==> config.mk <==
export PLATFORM = asap7
export DESIGN_NAME = anim_draw_sequencer
export DESIGN_NICKNAME = d
export VERILOG_FILES = /design/src/rtl/anim_draw_sequencer.sv
export SDC_FILE = /design/constraint.sdc
export NUM_CORES = 1
export LEC_CHECK = 0
export ABC_AREA = 1
export BUFFER_PORTS_ARGS = -buffer_cell BUFx3_ASAP7_75t_R
export CAP_MARGIN = 20
export CORE_MARGIN = 0.75
export CORE_UTILIZATION = 57
export CORNER = BC
export CTS_BUF_LIST = BUFx2_ASAP7_75t_R BUFx4_ASAP7_75t_R BUFx8_ASAP7_75t_R
export CTS_CLUSTER_SIZE = 40
export DETAILED_ROUTE_END_ITERATION = 8
export PLACE_DENSITY_LB_ADDON = 0.25
export SYNTH_ARGS = -nofsm -noshare
export SYNTH_HDL_FRONTEND = slang
export SYNTH_SLANG_ARGS = --single-unit
==> constraint.sdc <==
# times in ps, capacitances in fF
create_clock -name clock -period 200 [get_ports clock]
set_clock_uncertainty 15 [all_clocks]
set_input_delay 20 -clock clock [delete_from_list [all_inputs] [get_ports clock]]
set_output_delay 20 -clock clock [all_outputs]
set_load 1 [all_outputs]
==> src/rtl/anim_draw_sequencer.sv <==
// anim_draw_sequencer
//   Turns the pet's mood code into a two-frame animation for the downstream
//   PCD8544 sprite SPI driver. Each sprite code is presented on `draw` with a
//   one-cycle `draw_valid` strobe. The code is never changed until the driver
//   reports `draw_done`. After that, the frame is held for FRAME_CYCLES before
//   the next code is issued.
//
// Ports
//   clock        system clock, rising edge
//   Reset        synchronous, active-high reset
//   pet_state    [2:0] mood code (0..4 valid, 5..7 shown as sprite 0xF)
//   draw_done    one-cycle completion pulse from the SPI driver
//   draw         [3:0] sprite code = {mood, frame}, or 0xF for invalid moods
//   draw_valid   one-cycle strobe marking a new request on `draw`
//   seq_busy     high while a request is outstanding
//   timeout_err  sticky re-issue-after-timeout flag
//
// Build option
//   DRAW_TIMEOUT_EN  when defined, a request that sees no draw_done within
//                    TIMEOUT_CYCLES is re-strobed with the same code and
//                    timeout_err is set. When undefined, timeout_err is tied
//                    low and the sequencer waits indefinitely.

module anim_draw_sequencer #(
  parameter int unsigned FRAME_CYCLES   = 25000000,
  parameter int unsigned TIMEOUT_CYCLES = 5000000,
  parameter int unsigned CNT_W          = 25
) (
  input  logic       clock,
  input  logic       Reset,
  input  logic [2:0] pet_state,
  input  logic       draw_done,
  output logic [3:0] draw,
  output logic       draw_valid,
  output logic       seq_busy,
  output logic       timeout_err
);

  typedef enum logic [1:0] {
    S_IDLE,
    S_ISSUE,
    S_WAIT,
    S_HOLD
  } state_e;

  localparam logic [CNT_W-1:0] HoldLast = CNT_W'(FRAME_CYCLES - 1);
  localparam logic [CNT_W-1:0] CntOne   = CNT_W'(1);

  // Elaboration-time guard: the shared counter must reach both terminal counts.
  if (FRAME_CYCLES < 32'd2 ||
      ((FRAME_CYCLES - 32'd1) >> CNT_W) != 32'd0 ||
      ((TIMEOUT_CYCLES - 32'd1) >> CNT_W) != 32'd0) begin : g_bad_params
    $error("anim_draw_sequencer: FRAME_CYCLES/TIMEOUT_CYCLES do not fit CNT_W");
  end

  function automatic logic [3:0] sprite_code(input logic [2:0] mood, input logic frm);
    return (mood <= 3'd4) ? {mood, frm} : 4'hF;
  endfunction

  state_e           state_q, state_d;
  logic [2:0]       cur_q, cur_d;
  logic             frame_q, frame_d;
  logic [CNT_W-1:0] cnt_q, cnt_d;
  logic [3:0]       draw_q, draw_d;
  logic             draw_valid_q;
  logic             seq_busy_q;

`ifdef DRAW_TIMEOUT_EN
  localparam logic [CNT_W-1:0] TimeoutLast = CNT_W'(TIMEOUT_CYCLES - 1);
  logic timeout_err_q, timeout_err_d;
`endif

  always_comb begin
    state_d = state_q;
    cur_d   = cur_q;
    frame_d = frame_q;
    cnt_d   = cnt_q;
    draw_d  = draw_q;
`ifdef DRAW_TIMEOUT_EN
    timeout_err_d = timeout_err_q;
`endif
    unique case (state_q)
      S_IDLE: begin
        cur_d   = pet_state;
        frame_d = 1'b0;
        draw_d  = sprite_code(pet_state, 1'b0);
        state_d = S_ISSUE;
      end
      S_ISSUE: begin
        cnt_d   = '0;
        state_d = S_WAIT;
      end
      S_WAIT: begin
        if (draw_done) begin
          cnt_d   = '0;
          state_d = S_HOLD;
        end
`ifdef DRAW_TIMEOUT_EN
        else if (cnt_q == TimeoutLast) begin
          // Re-issue the unchanged code; draw_d keeps its value.
          timeout_err_d = 1'b1;
          state_d       = S_ISSUE;
        end
`endif
        else if (cnt_q != '1) begin
          cnt_d = cnt_q + CntOne;
        end
      end
      S_HOLD: begin
        if (cnt_q == HoldLast) begin
          // Mood is sampled only here; a new mood restarts at frame 0 and
          // invalid moods never animate.
          if (pet_state != cur_q) begin
            cur_d   = pet_state;
            frame_d = 1'b0;
          end else if (cur_q <= 3'd4) begin
            frame_d = ~frame_q;
          end
          draw_d  = sprite_code(cur_d, frame_d);
          state_d = S_ISSUE;
        end else begin
          cnt_d = cnt_q + CntOne;
        end
      end
    endcase
  end

  // Strobe and busy are registered from the next state so they line up with
  // the ISSUE/WAIT cycles without output decoding glitches.
  always_ff @(posedge clock) begin
    if (Reset) begin
      state_q      <= S_IDLE;
      cur_q        <= '0;
      frame_q      <= 1'b0;
      cnt_q        <= '0;
      draw_q       <= '0;
      draw_valid_q <= 1'b0;
      seq_busy_q   <= 1'b0;
    end else begin
      state_q      <= state_d;
      cur_q        <= cur_d;
      frame_q      <= frame_d;
      cnt_q        <= cnt_d;
      draw_q       <= draw_d;
      draw_valid_q <= (state_d == S_ISSUE);
      seq_busy_q   <= (state_d == S_ISSUE) || (state_d == S_WAIT);
    end
  end

`ifdef DRAW_TIMEOUT_EN
  always_ff @(posedge clock) begin
    if (Reset) begin
      timeout_err_q <= 1'b0;
    end else begin
      timeout_err_q <= timeout_err_d;
    end
  end

  assign timeout_err = timeout_err_q;
`else
  assign timeout_err = 1'b0;
`endif

  assign draw       = draw_q;
  assign draw_valid = draw_valid_q;
  assign seq_busy   = seq_busy_q;

endmodule

Yosys cells after proc, flatten, opt, wreduce, memory -nomap -nowiden
Index checks and enable logic that the tools add are counted.
{"block": "totals", "word_cells": 49, "out_inout_bits": 7, "register_bits": 37, "inputBits": 6}
{"block": "classes", "n_mux": 20, "n_bitwise": 1, "reduce_logical": 6, "addsub": 1, "n_eq_ne": 11, "magnitude_cmp": 3}
{"cell": "two-way mux 25 bit", "count": 3}
{"cell": "one-hot mux 25 bit (3 select lines)", "count": 1}
{"cell": "adder 25 x 1 -> 25 bit, second input constant", "count": 1}
{"cell": "== test 25 bit, second input constant", "count": 1}
{"cell": "!= test 25 bit, second input constant", "count": 1}
{"cell": "two-way mux 3 bit", "count": 4}
{"cell": "two-way mux 4 bit", "count": 3}
{"cell": "<= comparator 3 bit, second input constant", "count": 3}
{"cell": "one-hot mux 2 bit (4 select lines)", "count": 1}
{"cell": "one-hot mux 4 bit (2 select lines)", "count": 1}
{"cell": "== test 2 bit, second input constant", "count": 3}
{"cell": "one-hot mux 3 bit (2 select lines)", "count": 1}
{"cell": "== test 2 x 1 -> 1 bit, second input constant", "count": 2}
{"cell": "two-way mux 2 bit", "count": 2}
{"cell": "!= test 2 bit, second input constant", "count": 2}
{"cell": "two-way mux 1 bit", "count": 3}
{"cell": "!= test 3 bit", "count": 1}
{"cell": "!= test 3 bit, second input constant", "count": 1}
{"cell": "AND reduction 3 bit", "count": 1}
{"cell": "nonzero test 3 bit", "count": 1}
{"cell": "logical NOT 2 bit", "count": 1}
{"cell": "one-hot mux 1 bit (2 select lines)", "count": 1}
{"cell": "AND reduction 2 bit", "count": 1}
{"cell": "nonzero test 2 bit", "count": 1}
{"cell": "2 further kinds", "count": 2}

Logic depth before layout (Yosys ltp)
Gate-level depths: netlist of the first run.
{"block": "logic_depth", "ltp_word": 8, "depth_mapped": 11, "ltp_nobuf": 10}

Worst setup path before layout of the first run
OpenSTA, ideal clock, no wires.
{"block": "synth_timing", "kind": "flip-flop to flip-flop", "from": "register cnt_q[0]", "to": "register cnt_q[4]", "path_slack_ps": -34.7, "required_ps": 177.8, "arrival_time_ps": 212.5, "path_stages_with_launch": 10, "path_cell_list": "DFFHQNx1 -> NOR2x2 -> NAND2x2 -> NOR2x2 -> NAND2x2 -> NOR3x1 -> AOI21x1 -> BUFx6f -> NOR2x1 -> OA21x2"}
{"block": "synth_via", "elab_chain_cells": 4, "word_cells_on_any_way": 10, "cone_classes": "add/sub (1); eq/ne (4); mux (4); reduce/logical (1)"}
{"element": "start, declared", "line": "63", "text": "logic [CNT_W-1:0] cnt_q, cnt_d;"}
{"element": "start signal, assigned", "line": "143", "text": "cnt_q <= cnt_d;"}
{"element": "adder 25 x 1 -> 25 bit", "line": "106, 122"}
{"element": "two-way mux 25 bit", "line": "105", "text": "else if (cnt_q != '1) begin"}
{"element": "two-way mux 25 bit", "line": "94", "text": "if (draw_done) begin"}
{"element": "one-hot mux 25 bit (3 select lines)", "line": "82", "text": "unique case (state_q)"}
Parallel ways exist; a longest one is shown, timed or not. The select of a mux whose other input is x is not followed.
A chain may end at the register's enable or synchronous reset.

Worst setup path in the final report of the first run
{"block": "layout_timing", "from": "register cnt_q[13]", "to": "register cnt_q[21]"}
Same word-level chain as after synthesis.

==> impl_metrics.ini, run 1 <==
[layout]
final_common_cell = BUFx3
drive_above_1_share = 0.426
fin_util = 0.736
antenna_cells = 0
nNetsFinal = 395
area_delta_synth_final_pct = 27.5
fillers = 324
final_cell_mix = BUFx3 (64), NOR2x1 (49), NAND2x1 (39)

[timing]
hold_viol = 0
setup_slack_ps = -11.1
fmax_ghz = 4.74
slew_violations = 0
max-slew-margin-rel = 0.779
finalCritPeriodShare = 1.06
setup_viol = 30
hold_ws_ps = 2.59
rsz0062_at_grt = true
min_period_ps = 211
tightest_slew_ps = 70.8

[clock_network]
cts-buffers-inserted = 5
ctsHtreeMaxLevel = 2
cts_root_buffer = BUFx2
path_clk_slew_ps = 29
clock_latency_ps = 40
cts_buffer_depth = 2
tritoncts = done
cts.sinks = 36

[synthesis]
yosys_warnings = 1
ys_ff_latch = 36
syn_nets = 314
synthCells = 308
synth-seq-area-share = 0.295
synth_area_um2 = 35.6
ys_types = 28
syn_area_per_cell_um2 = 0.116

[worst_setup_path]
worstRegToRegCells = 9
arrival_ps = 224
cp_data_required_time_ps = 213
crit_fanout = 7
start_kind = flip-flop
path_class = reg2reg
end_kind = flip-flop

[global_routing]
grt_pass1_vias = 2655
grt_max_degree = 13
grt_pass1_wl_um = 1150
grt_usage = 0.100
grt_overflow = 0

[flow_run]
maxCapViolations = 0

[placed_design]
place_congestion = 0.572
numPortBuffers = 11
hpwl_um = 503
dp_worst_setup_slack_ps = -8.29

[drt]
drtIter0Drc = 26
num_vias = 2702
antenna_left = 0
first_pass_iters = 3
wl_m4_um = 38
wl_m3_um = 361
vias_per_cell = 6.03
drc = 0
avgRoutedWirePerCell_um = 1.50
wl_m2_um = 263
routed_wl_um = 670

[die]
core_um2 = 61.7
die_h_um = 9.41
die_w_um = 9.41
die-area_um2 = 88.5
rows = 29
initial_utilization = 0.577
pin_count = 13

[run_status]
violations = setup timing
outcome = finished, violations left

[min_path]
whs_path_depth = 4
hold_class = in2reg

[pwr]
p_per_area_nw_per_um2 = 12700
power_uw = 576
power.leakage_nw = 31.8
ir_worst_vdd_mv = 4.30
[final cells by class]
| type | count | area [µm²] | area share |
|---|---|---|---|
| Inverter | 40 | 1.79 | 0.0395 |
| Sequential cell | 36 | 10.6 | 0.232 |
| Timing Repair Buffer | 84 | 7.64 | 0.168 |
| Tap cell | 58 | 1.69 | 0.0372 |
| Clock inverter | 3 | 0.219 | 0.00481 |
| Multi-Input combinational cell | 221 | 23.1 | 0.509 |
| Tie cell | 1 | 0.0437 | 0.000963 |
| Clock buffer | 5 | 0.365 | 0.00802 |
[stage by stage]
step | std cells | cell area (µm²) | TNS (ps)
final | 448 | 45.4 | -217
after global routing | 448 | 45.4 | -412
after CTS | 444 | 44.7 | -130
after detailed placement | 421 | 42.7 | -188
after global placement | 421 | 42.7 | -121
after floorplan | 308 | 35.9 | -564
[worst paths after layout]
kind / start / to / slack (ps)
worst max-delay path: cnt_q[13]$_SDFFE_PP0P_ / cnt_q[21]$_SDFFE_PP0P_ / -11
worst min-delay path: Reset / seq_busy$_SDFF_PP0_ / 3
worst max register to register: cnt_q[13]$_SDFFE_PP0P_ / cnt_q[21]$_SDFFE_PP0P_ / -11
worst min register to register: draw[2]$_SDFFE_PP0P_ / draw[2]$_SDFFE_PP0P_ / 33
[routing by layer]
metal / vias to the layer above / part of all wire / GRT usage
M7: - / 0 / 0
M6: 0 / 0 / 0
M4: 7 / 0.057 / 0.0205
M2: 1467 / 0.39 / 0.221
M1: 1136 / - / -
M5: 0 / 0.0090 / 0.0171
M3: 92 / 0.54 / 0.222
[kinds of logic (layout without fill, tap and decap cells)]
group                  count (synthesis)  after routing  share of synthesized area
AND/OR/NAND/NOR                      147            147                      0.387
AO/OA/AOI/OAI                         69             69                      0.219
buffers and inverters                 50            132                     0.0757
flip-flops                            36             36                      0.295
XOR/XNOR                               5              5                     0.0225
other                                  1              1                    0.00123
[power by group]
group / total, mW / switching (mW) / internal, mW
logic: 0.143 / 0.0783 / 0.0642
clock network: 0.146 / 0.104 / 0.0419
registers: 0.287 / 0.00529 / 0.282
total: 0.576 / 0.188 / 0.388
[cells in the mapped netlist (all sizes together)]
cell type  instances  area [µm²]
XOR2               5       0.802
OR3                1      0.0875
OAI21              9        1.05
INV               40        1.76
NOR2              52        4.72
AND2              17        1.49
AOI22              2       0.292
AO21               4       0.350
OA21              24        2.45
DFFHQN            36        10.5
NAND3              5       0.802
AOI21             23        2.68
AND3              11       0.962
NOR3               3       0.481
TIELO              1      0.0437
OR2                4       0.350
NAND2             51        4.58
OA211              1       0.117
AOI211             2       0.350
AO22               4       0.525
BUF               10       0.933
OR4                3       0.306
[repair_timing]
action / CTS / global route
setup endpoints to repair: 30 / 33
cloned: 0 / 0
setup buffers: 4 / 3
pin swaps: 5 / 13
resized for setup: 4 / 8
hold endpoints to repair: 9 / 1
hold buffers: 11 / 1
[worst max-delay path, stage by stage, from the launching register on]
cell,delay (ps)
DFFHQNx1,45
NOR2x1,18
NAND2x1,17
NOR2x1,15
NAND2x2,15
NOR3x1,12
AOI21x1,20
BUFx6f,21
NAND3x1,8
AOI21x1,10
[sequential cells by signal (all words and copies together) (netlist names)]
name,count
cnt_q,25
cur_q,3
draw,3
state_q,2
draw_valid,1
frame_q,1
seq_busy,1
(Power assumes the default switching activity.)
==> run 2: changes to the inputs <==
Settings changed: MAX_ROUTING_LAYER from default to M5, PLACE_DENSITY from default to 0.88, PLACE_DENSITY_LB_ADDON 0.25 to default.
==> run 2 against run 1 <==
Against the previous run: register-to-register slack is essentially flat; the flow still finishes with violations (setup timing); maximum frequency grew 0.70%; first-iteration DRC count grew 12%; critical endpoint is now cnt_q[20]$_SDFFE_PP0P_; combinational power is essentially flat; largest power group unchanged; sequential power is essentially flat; clock power grew 6%.
==> impl_metrics.ini, run 2 (synthesized netlist as in run 1, its figures left out) <==
[placed_design]
hpwl_um = 499
place_congestion = 0.626
numPortBuffers = 11

[worst_setup_path]
r2r_slack_ps = -10
worstRegToRegCells = 10
r2r-start = cnt_q[5]$_SDFFE_PP0P_
end_kind = flip-flop
arrival_ps = 232
path_class = reg2reg
r2r_end = cnt_q[20]$_SDFFE_PP0P_
crit_fanout = 11
start_kind = flip-flop
cp_data_required_time_ps = 223

[timing]
hold_viol = 0
tns_ps = -132
rsz0062_at_grt = true
max-slew-margin-rel = 0.791
setup_viol = 28
min_period_ps = 210
finalCritPeriodShare = 1.05
tightest_slew_ps = 66.8
setup_slack_ps = -9.67
slew_violations = 0
hold_ws_ps = 2.20
fmax_ghz = 4.77

[die]
core_um2 = 61.7
die_w_um = 9.41
die-area_um2 = 88.5
initial_utilization = 0.577
rows = 29
pin_count = 13
die_h_um = 9.41

[layout]
nNetsFinal = 401
antenna_cells = 0
final_common_cell = BUFx3
drive_above_1_share = 0.434
fillers = 270
final_cell_mix = BUFx3 (64), NOR2x1 (48), NAND2x1 (42)
largest_register_ffs = 25
area_delta_synth_final_pct = 29.7
largest-register = cnt_q

[drt]
drtIter0Drc = 29
drc = 0
num_vias = 2789
antenna_left = 0
vias_per_cell = 6.14
avgRoutedWirePerCell_um = 1.54
first_pass_iters = 4
routed_wl_um = 700

[min_path]
hold_class = in2reg
hp-start = pet_state[2]
hold_path_end = draw[2]$_SDFFE_PP0P_
whs_path_depth = 5

[clock_network]
ctsHtreeMaxLevel = 2
path_clk_slew_ps = 27
cts_buffer_depth = 2
tritoncts = done
cts_root_buffer = BUFx2
clock_latency_ps = 40
cts.sinks = 36
cts-buffers-inserted = 5

[global_routing]
grt_use_m3 = 0.228
grt.m2_usage = 0.221
grt_usage = 0.133
busiest_layer = M3
use_m4 = 0.0224
grt_pass1_wl_um = 1160
grt_pass1_vias = 2658
grt_overflow = 0
grt_max_degree = 15

[flow_run]
maxCapViolations = 0

[run_status]
outcome = finished, violations left
violations = setup timing

[pwr]
power.leakage_nw = 32.6
p_per_area_nw_per_um2 = 12600
ir_worst_vdd_mv = 3.69
==> run 2: cell types whose count changed in the layout (fill, tap and decap cells not counted), moves of 2 or more <==
cell,change
NAND2x1,+3
BUFx2,+2
BUFx6f,+4
NAND2x2,-3
INVx1,-2
INVx2,+3
==> run 2: layer usage <==
| metal | up-vias | wire [µm] |
|---|---|---|
| M1 | 1148 | - |
| M2 | 1518 | 263 |
| M3 | 113 | 387 |
| M4 | 10 | 42 |
| M5 | 0 | 6 |
| M6 | 0 | 0 |
| M7 | - | 0 |
==> run 2: through the flow <==
step	power, mW	util	cells	area [µm²]	setup WS (ps)
4_1_cts	0.576	0.733	445	45.3	-6.39
5_1_grt	0.598	0.748	454	46.2	-14.3
3_5_place_dp	0.423	0.685	417	42.3	-11.7
6_report	0.583	0.748	454	46.2	-9.67
3_3_place_gp	0.421	0.685	417	42.3	-11.2
2_1_floorplan	0.385	-	308	35.9	-25.9
==> run 2: cell type report <==
cell class / count / area [µm²] / area share
multi-input cells: 221 / 23.1 / 0.499
tie cells: 1 / 0.0437 / 0.000947
flip-flops and latches: 36 / 10.6 / 0.229
repair buffers: 90 / 8.37 / 0.181
clock buffers: 6 / 0.539 / 0.0117
inverters: 40 / 1.82 / 0.0394
clock inverters: 2 / 0.117 / 0.00252
well taps: 58 / 1.69 / 0.0366
==> run 2: what timing repair did <==
action	4_1_cts	5_1_grt
setup endpoints to repair	31	34
pin swaps	15	7
resized for setup	10	7
endpoints found under the hold margin	15	10
hold buffers	9	5
setup buffers	11	4
==> run 2: worst max-delay path by stage <==
stage	to	depth (start not counted)	slack (ps)	start
finish	cnt_q[20]$_SDFFE_PP0P_	10	-10	cnt_q[5]$_SDFFE_PP0P_
global placement	cnt_q[14]$_SDFFE_PP0P_	8	-11	cnt_q[18]$_SDFFE_PP0P_
floorplan	cnt_q[10]$_SDFFE_PP0P_	9	-26	cnt_q[0]$_SDFFE_PP0P_
CTS	cnt_q[22]$_SDFFE_PP0P_	9	-6	cnt_q[12]$_SDFFE_PP0P_
global route	cnt_q[6]$_SDFFE_PP0P_	10	-14	cnt_q[11]$_SDFFE_PP0P_
detailed placement	cnt_q[21]$_SDFFE_PP0P_	10	-12	cnt_q[13]$_SDFFE_PP0P_
==> run 2: worst max-delay path: stages (launching register included) <==
cell and delay [ps]:
DFFHQNx2 48, NOR2x2 15, NAND2x1 16, NOR2x2 14, NAND2x2 13, NOR2x1 12
NAND2x1 14, OAI21x1 10, BUFx6f 19, NAND2x1 15, AOI21x1 9
==> run 2: power by group <==
part / switching [mW] / internal (mW) / total (mW)
Sequential: 0.00539 / 0.282 / 0.287
Clock: 0.0956 / 0.0596 / 0.155
Combinational: 0.0763 / 0.0644 / 0.141
Total: 0.177 / 0.406 / 0.583
==> run 3: changes to the inputs <==
Settings changed: CORE_UTILIZATION 57 to 68, PLACE_DENSITY 0.88 to 0.95.
Clock period 200 ps to 250 ps, I/O delays scaled along.
==> run 3 against run 2 <==
Against the previous run: the flow now finishes without violations; clock power decreased by 26%; maximum frequency decreased by 11%; sequential share of layout area increased by 3.4 points; via count decreased by 8.3%; sequential cell count unchanged; combinational power decreased by 34%; cell area decreased by 14%; cell count decreased by 13%; core utilization increased by 4.4 points; highest routed layer unchanged.
==> impl_metrics.ini, run 3 (synthesized netlist as in run 1, its figures left out) <==
[drt]
num_vias = 2558
vias_per_cell = 6.49
routed_wl_um = 613
drtIter0Drc = 31
drc = 0
first_pass_iters = 3
antenna_left = 0
avgRoutedWirePerCell_um = 1.56

[timing]
hold_viol = 0
rsz0062_at_grt = false
slew_violations = 0
finalCritPeriodShare = 0.940
fmax_ghz = 4.26
max-slew-margin-rel = 0.772
tightest_slew_ps = 72.9
setup_viol = 0
min_period_ps = 235
tns_ps = 0

[pwr]
ir_worst_vdd_mv = 2.75
p_per_area_nw_per_um2 = 11000
power.leakage_nw = 24.6

[worst_setup_path]
r2r_slack_ps = 15
critPathLaunch = cnt_q[0]$_SDFFE_PP0P_
crit_fanout = 20
end_kind = flip-flop
r2r-start = cnt_q[0]$_SDFFE_PP0P_
path_class = reg2reg
start_kind = flip-flop
cp_data_required_time_ps = 262
r2r_end = cnt_q[14]$_SDFFE_PP0P_
arrival_ps = 247
worstRegToRegCells = 9
crit_path_end = cnt_q[14]$_SDFFE_PP0P_

[layout]
area_delta_synth_final_pct = 12.1
drive_above_1_share = 0.295
final_cell_mix = NOR2x1 (49), NAND2x1 (49), INVx1 (39)
nNetsFinal = 347
antenna_cells = 0
largest_register_ffs = 25
final_area_um2 = 39.9
largest-register = cnt_q

[placed_design]
placed_area_um2 = 38.6
hpwl_um = 442
place_congestion = 0.622
numPortBuffers = 11

[flow_run]
maxCapViolations = 0

[min_path]
hold_class = in2reg

[run_status]
outcome = complete, no violations

[clock_network]
cts-buffers-inserted = 5
clock_latency_ps = 40
cts_resized = 0
ctsHtreeMaxLevel = 2
path_clk_slew_ps = 28
cts_root_buffer = BUFx2
cts.sinks = 36
cts_buffer_depth = 2
tritoncts = done

[global_routing]
grt_overflow = 0
grt_pass1_wl_um = 1040
grt_max_degree = 22
grt_pass1_vias = 2404
grt_usage = 0.139

[die]
initial_utilization = 0.707
die_w_um = 8.74
die_h_um = 8.74
pin_count = 13
rows = 26
die-area_um2 = 76.4
core_um2 = 50.4
==> run 3: cell count changes in the layout (fill, tap and decap cells not counted), moves of 6 or more <==
| cell | change |
|---|---|
| NAND2x1 | +7 |
| BUFx3 | -38 |
| BUFx6f | -10 |
| NAND2x2 | -7 |
| BUFx2 | -6 |
==> run 3: layout make-up <==
cell class                      count  area, µm²
Tie cell                            1     0.0437
Inverter                           40       1.76
Tap cell                           52       1.52
Multi-Input combinational cell    221       22.4
Clock buffer                        5      0.365
Clock inverter                      3      0.219
Fill cell                         238       10.5
Timing Repair Buffer               36       3.15
Sequential cell                    36       10.5
==> run 3: through the flow <==
| stage | worst slack, ps | util | power (mW) | instances | hold WS [ps] |
|---|---|---|---|---|---|
| finish | 15.0 | 0.792 | 0.438 | 394 | 3.61 |
| global route | 8.88 | 0.792 | 0.450 | 394 | 2.02 |
| floorplan | 15.3 | - | 0.307 | 308 | 10.2 |
| CTS | 9.86 | 0.789 | 0.436 | 393 | 3.30 |
| detailed placement | 6.64 | 0.766 | 0.325 | 377 | 25.8 |
| global placement | 11.9 | 0.766 | 0.323 | 377 | 25.2 |
==> run 3: worst min path at each step <==
stage                             from  cells after the start  slack (ps)                    end
after floorplan           pet_state[1]                      2          10   draw[2]$_SDFFE_PP0P_
after global placement    pet_state[0]                      2          25  cur_q[0]$_SDFFE_PP0P_
after detailed placement  pet_state[0]                      2          26  cur_q[0]$_SDFFE_PP0P_
after CTS                 pet_state[0]                      4           3  cur_q[0]$_SDFFE_PP0P_
after global routing      pet_state[0]                      4           2  cur_q[0]$_SDFFE_PP0P_
final                     pet_state[0]                      4           4  cur_q[0]$_SDFFE_PP0P_
==> run 3: report_power, final <==
| group | internal, mW | total [mW] | switching (mW) |
|---|---|---|---|
| registers | 0.225 | 0.230 | 0.00491 |
| logic | 0.0366 | 0.0926 | 0.0560 |
| clock network | 0.0334 | 0.115 | 0.0817 |
| total | 0.295 | 0.438 | 0.143 |
==> run 3: metal layers <==
metal	GRT usage	vias up	wire [µm]
M1	-	1041	-
M2	0.229	1394	238
M3	0.229	108	321
M4	0.0301	15	42
M5	0.0265	0	10
M6	-	0	0
M7	-	-	0
==> run 3: critical path, stage by stage, from the launching register on <==
cell	delay (ps)
DFFHQNx1	48
NOR2x2	17
NAND2x2	18
NOR2x2	20
NAND2x2	21
NOR3x1	13
AOI21x1	15
BUFx6f	23
NAND3x1	11
AOI21x1	10
==> run 3: timing repair <==
action | 4_1_cts | 5_1_grt
hold endpoints to repair | 21 | 0
hold buffers | 8 | 0
setup buffers | 0 | 1
endpoints found under the setup margin | 0 | 3
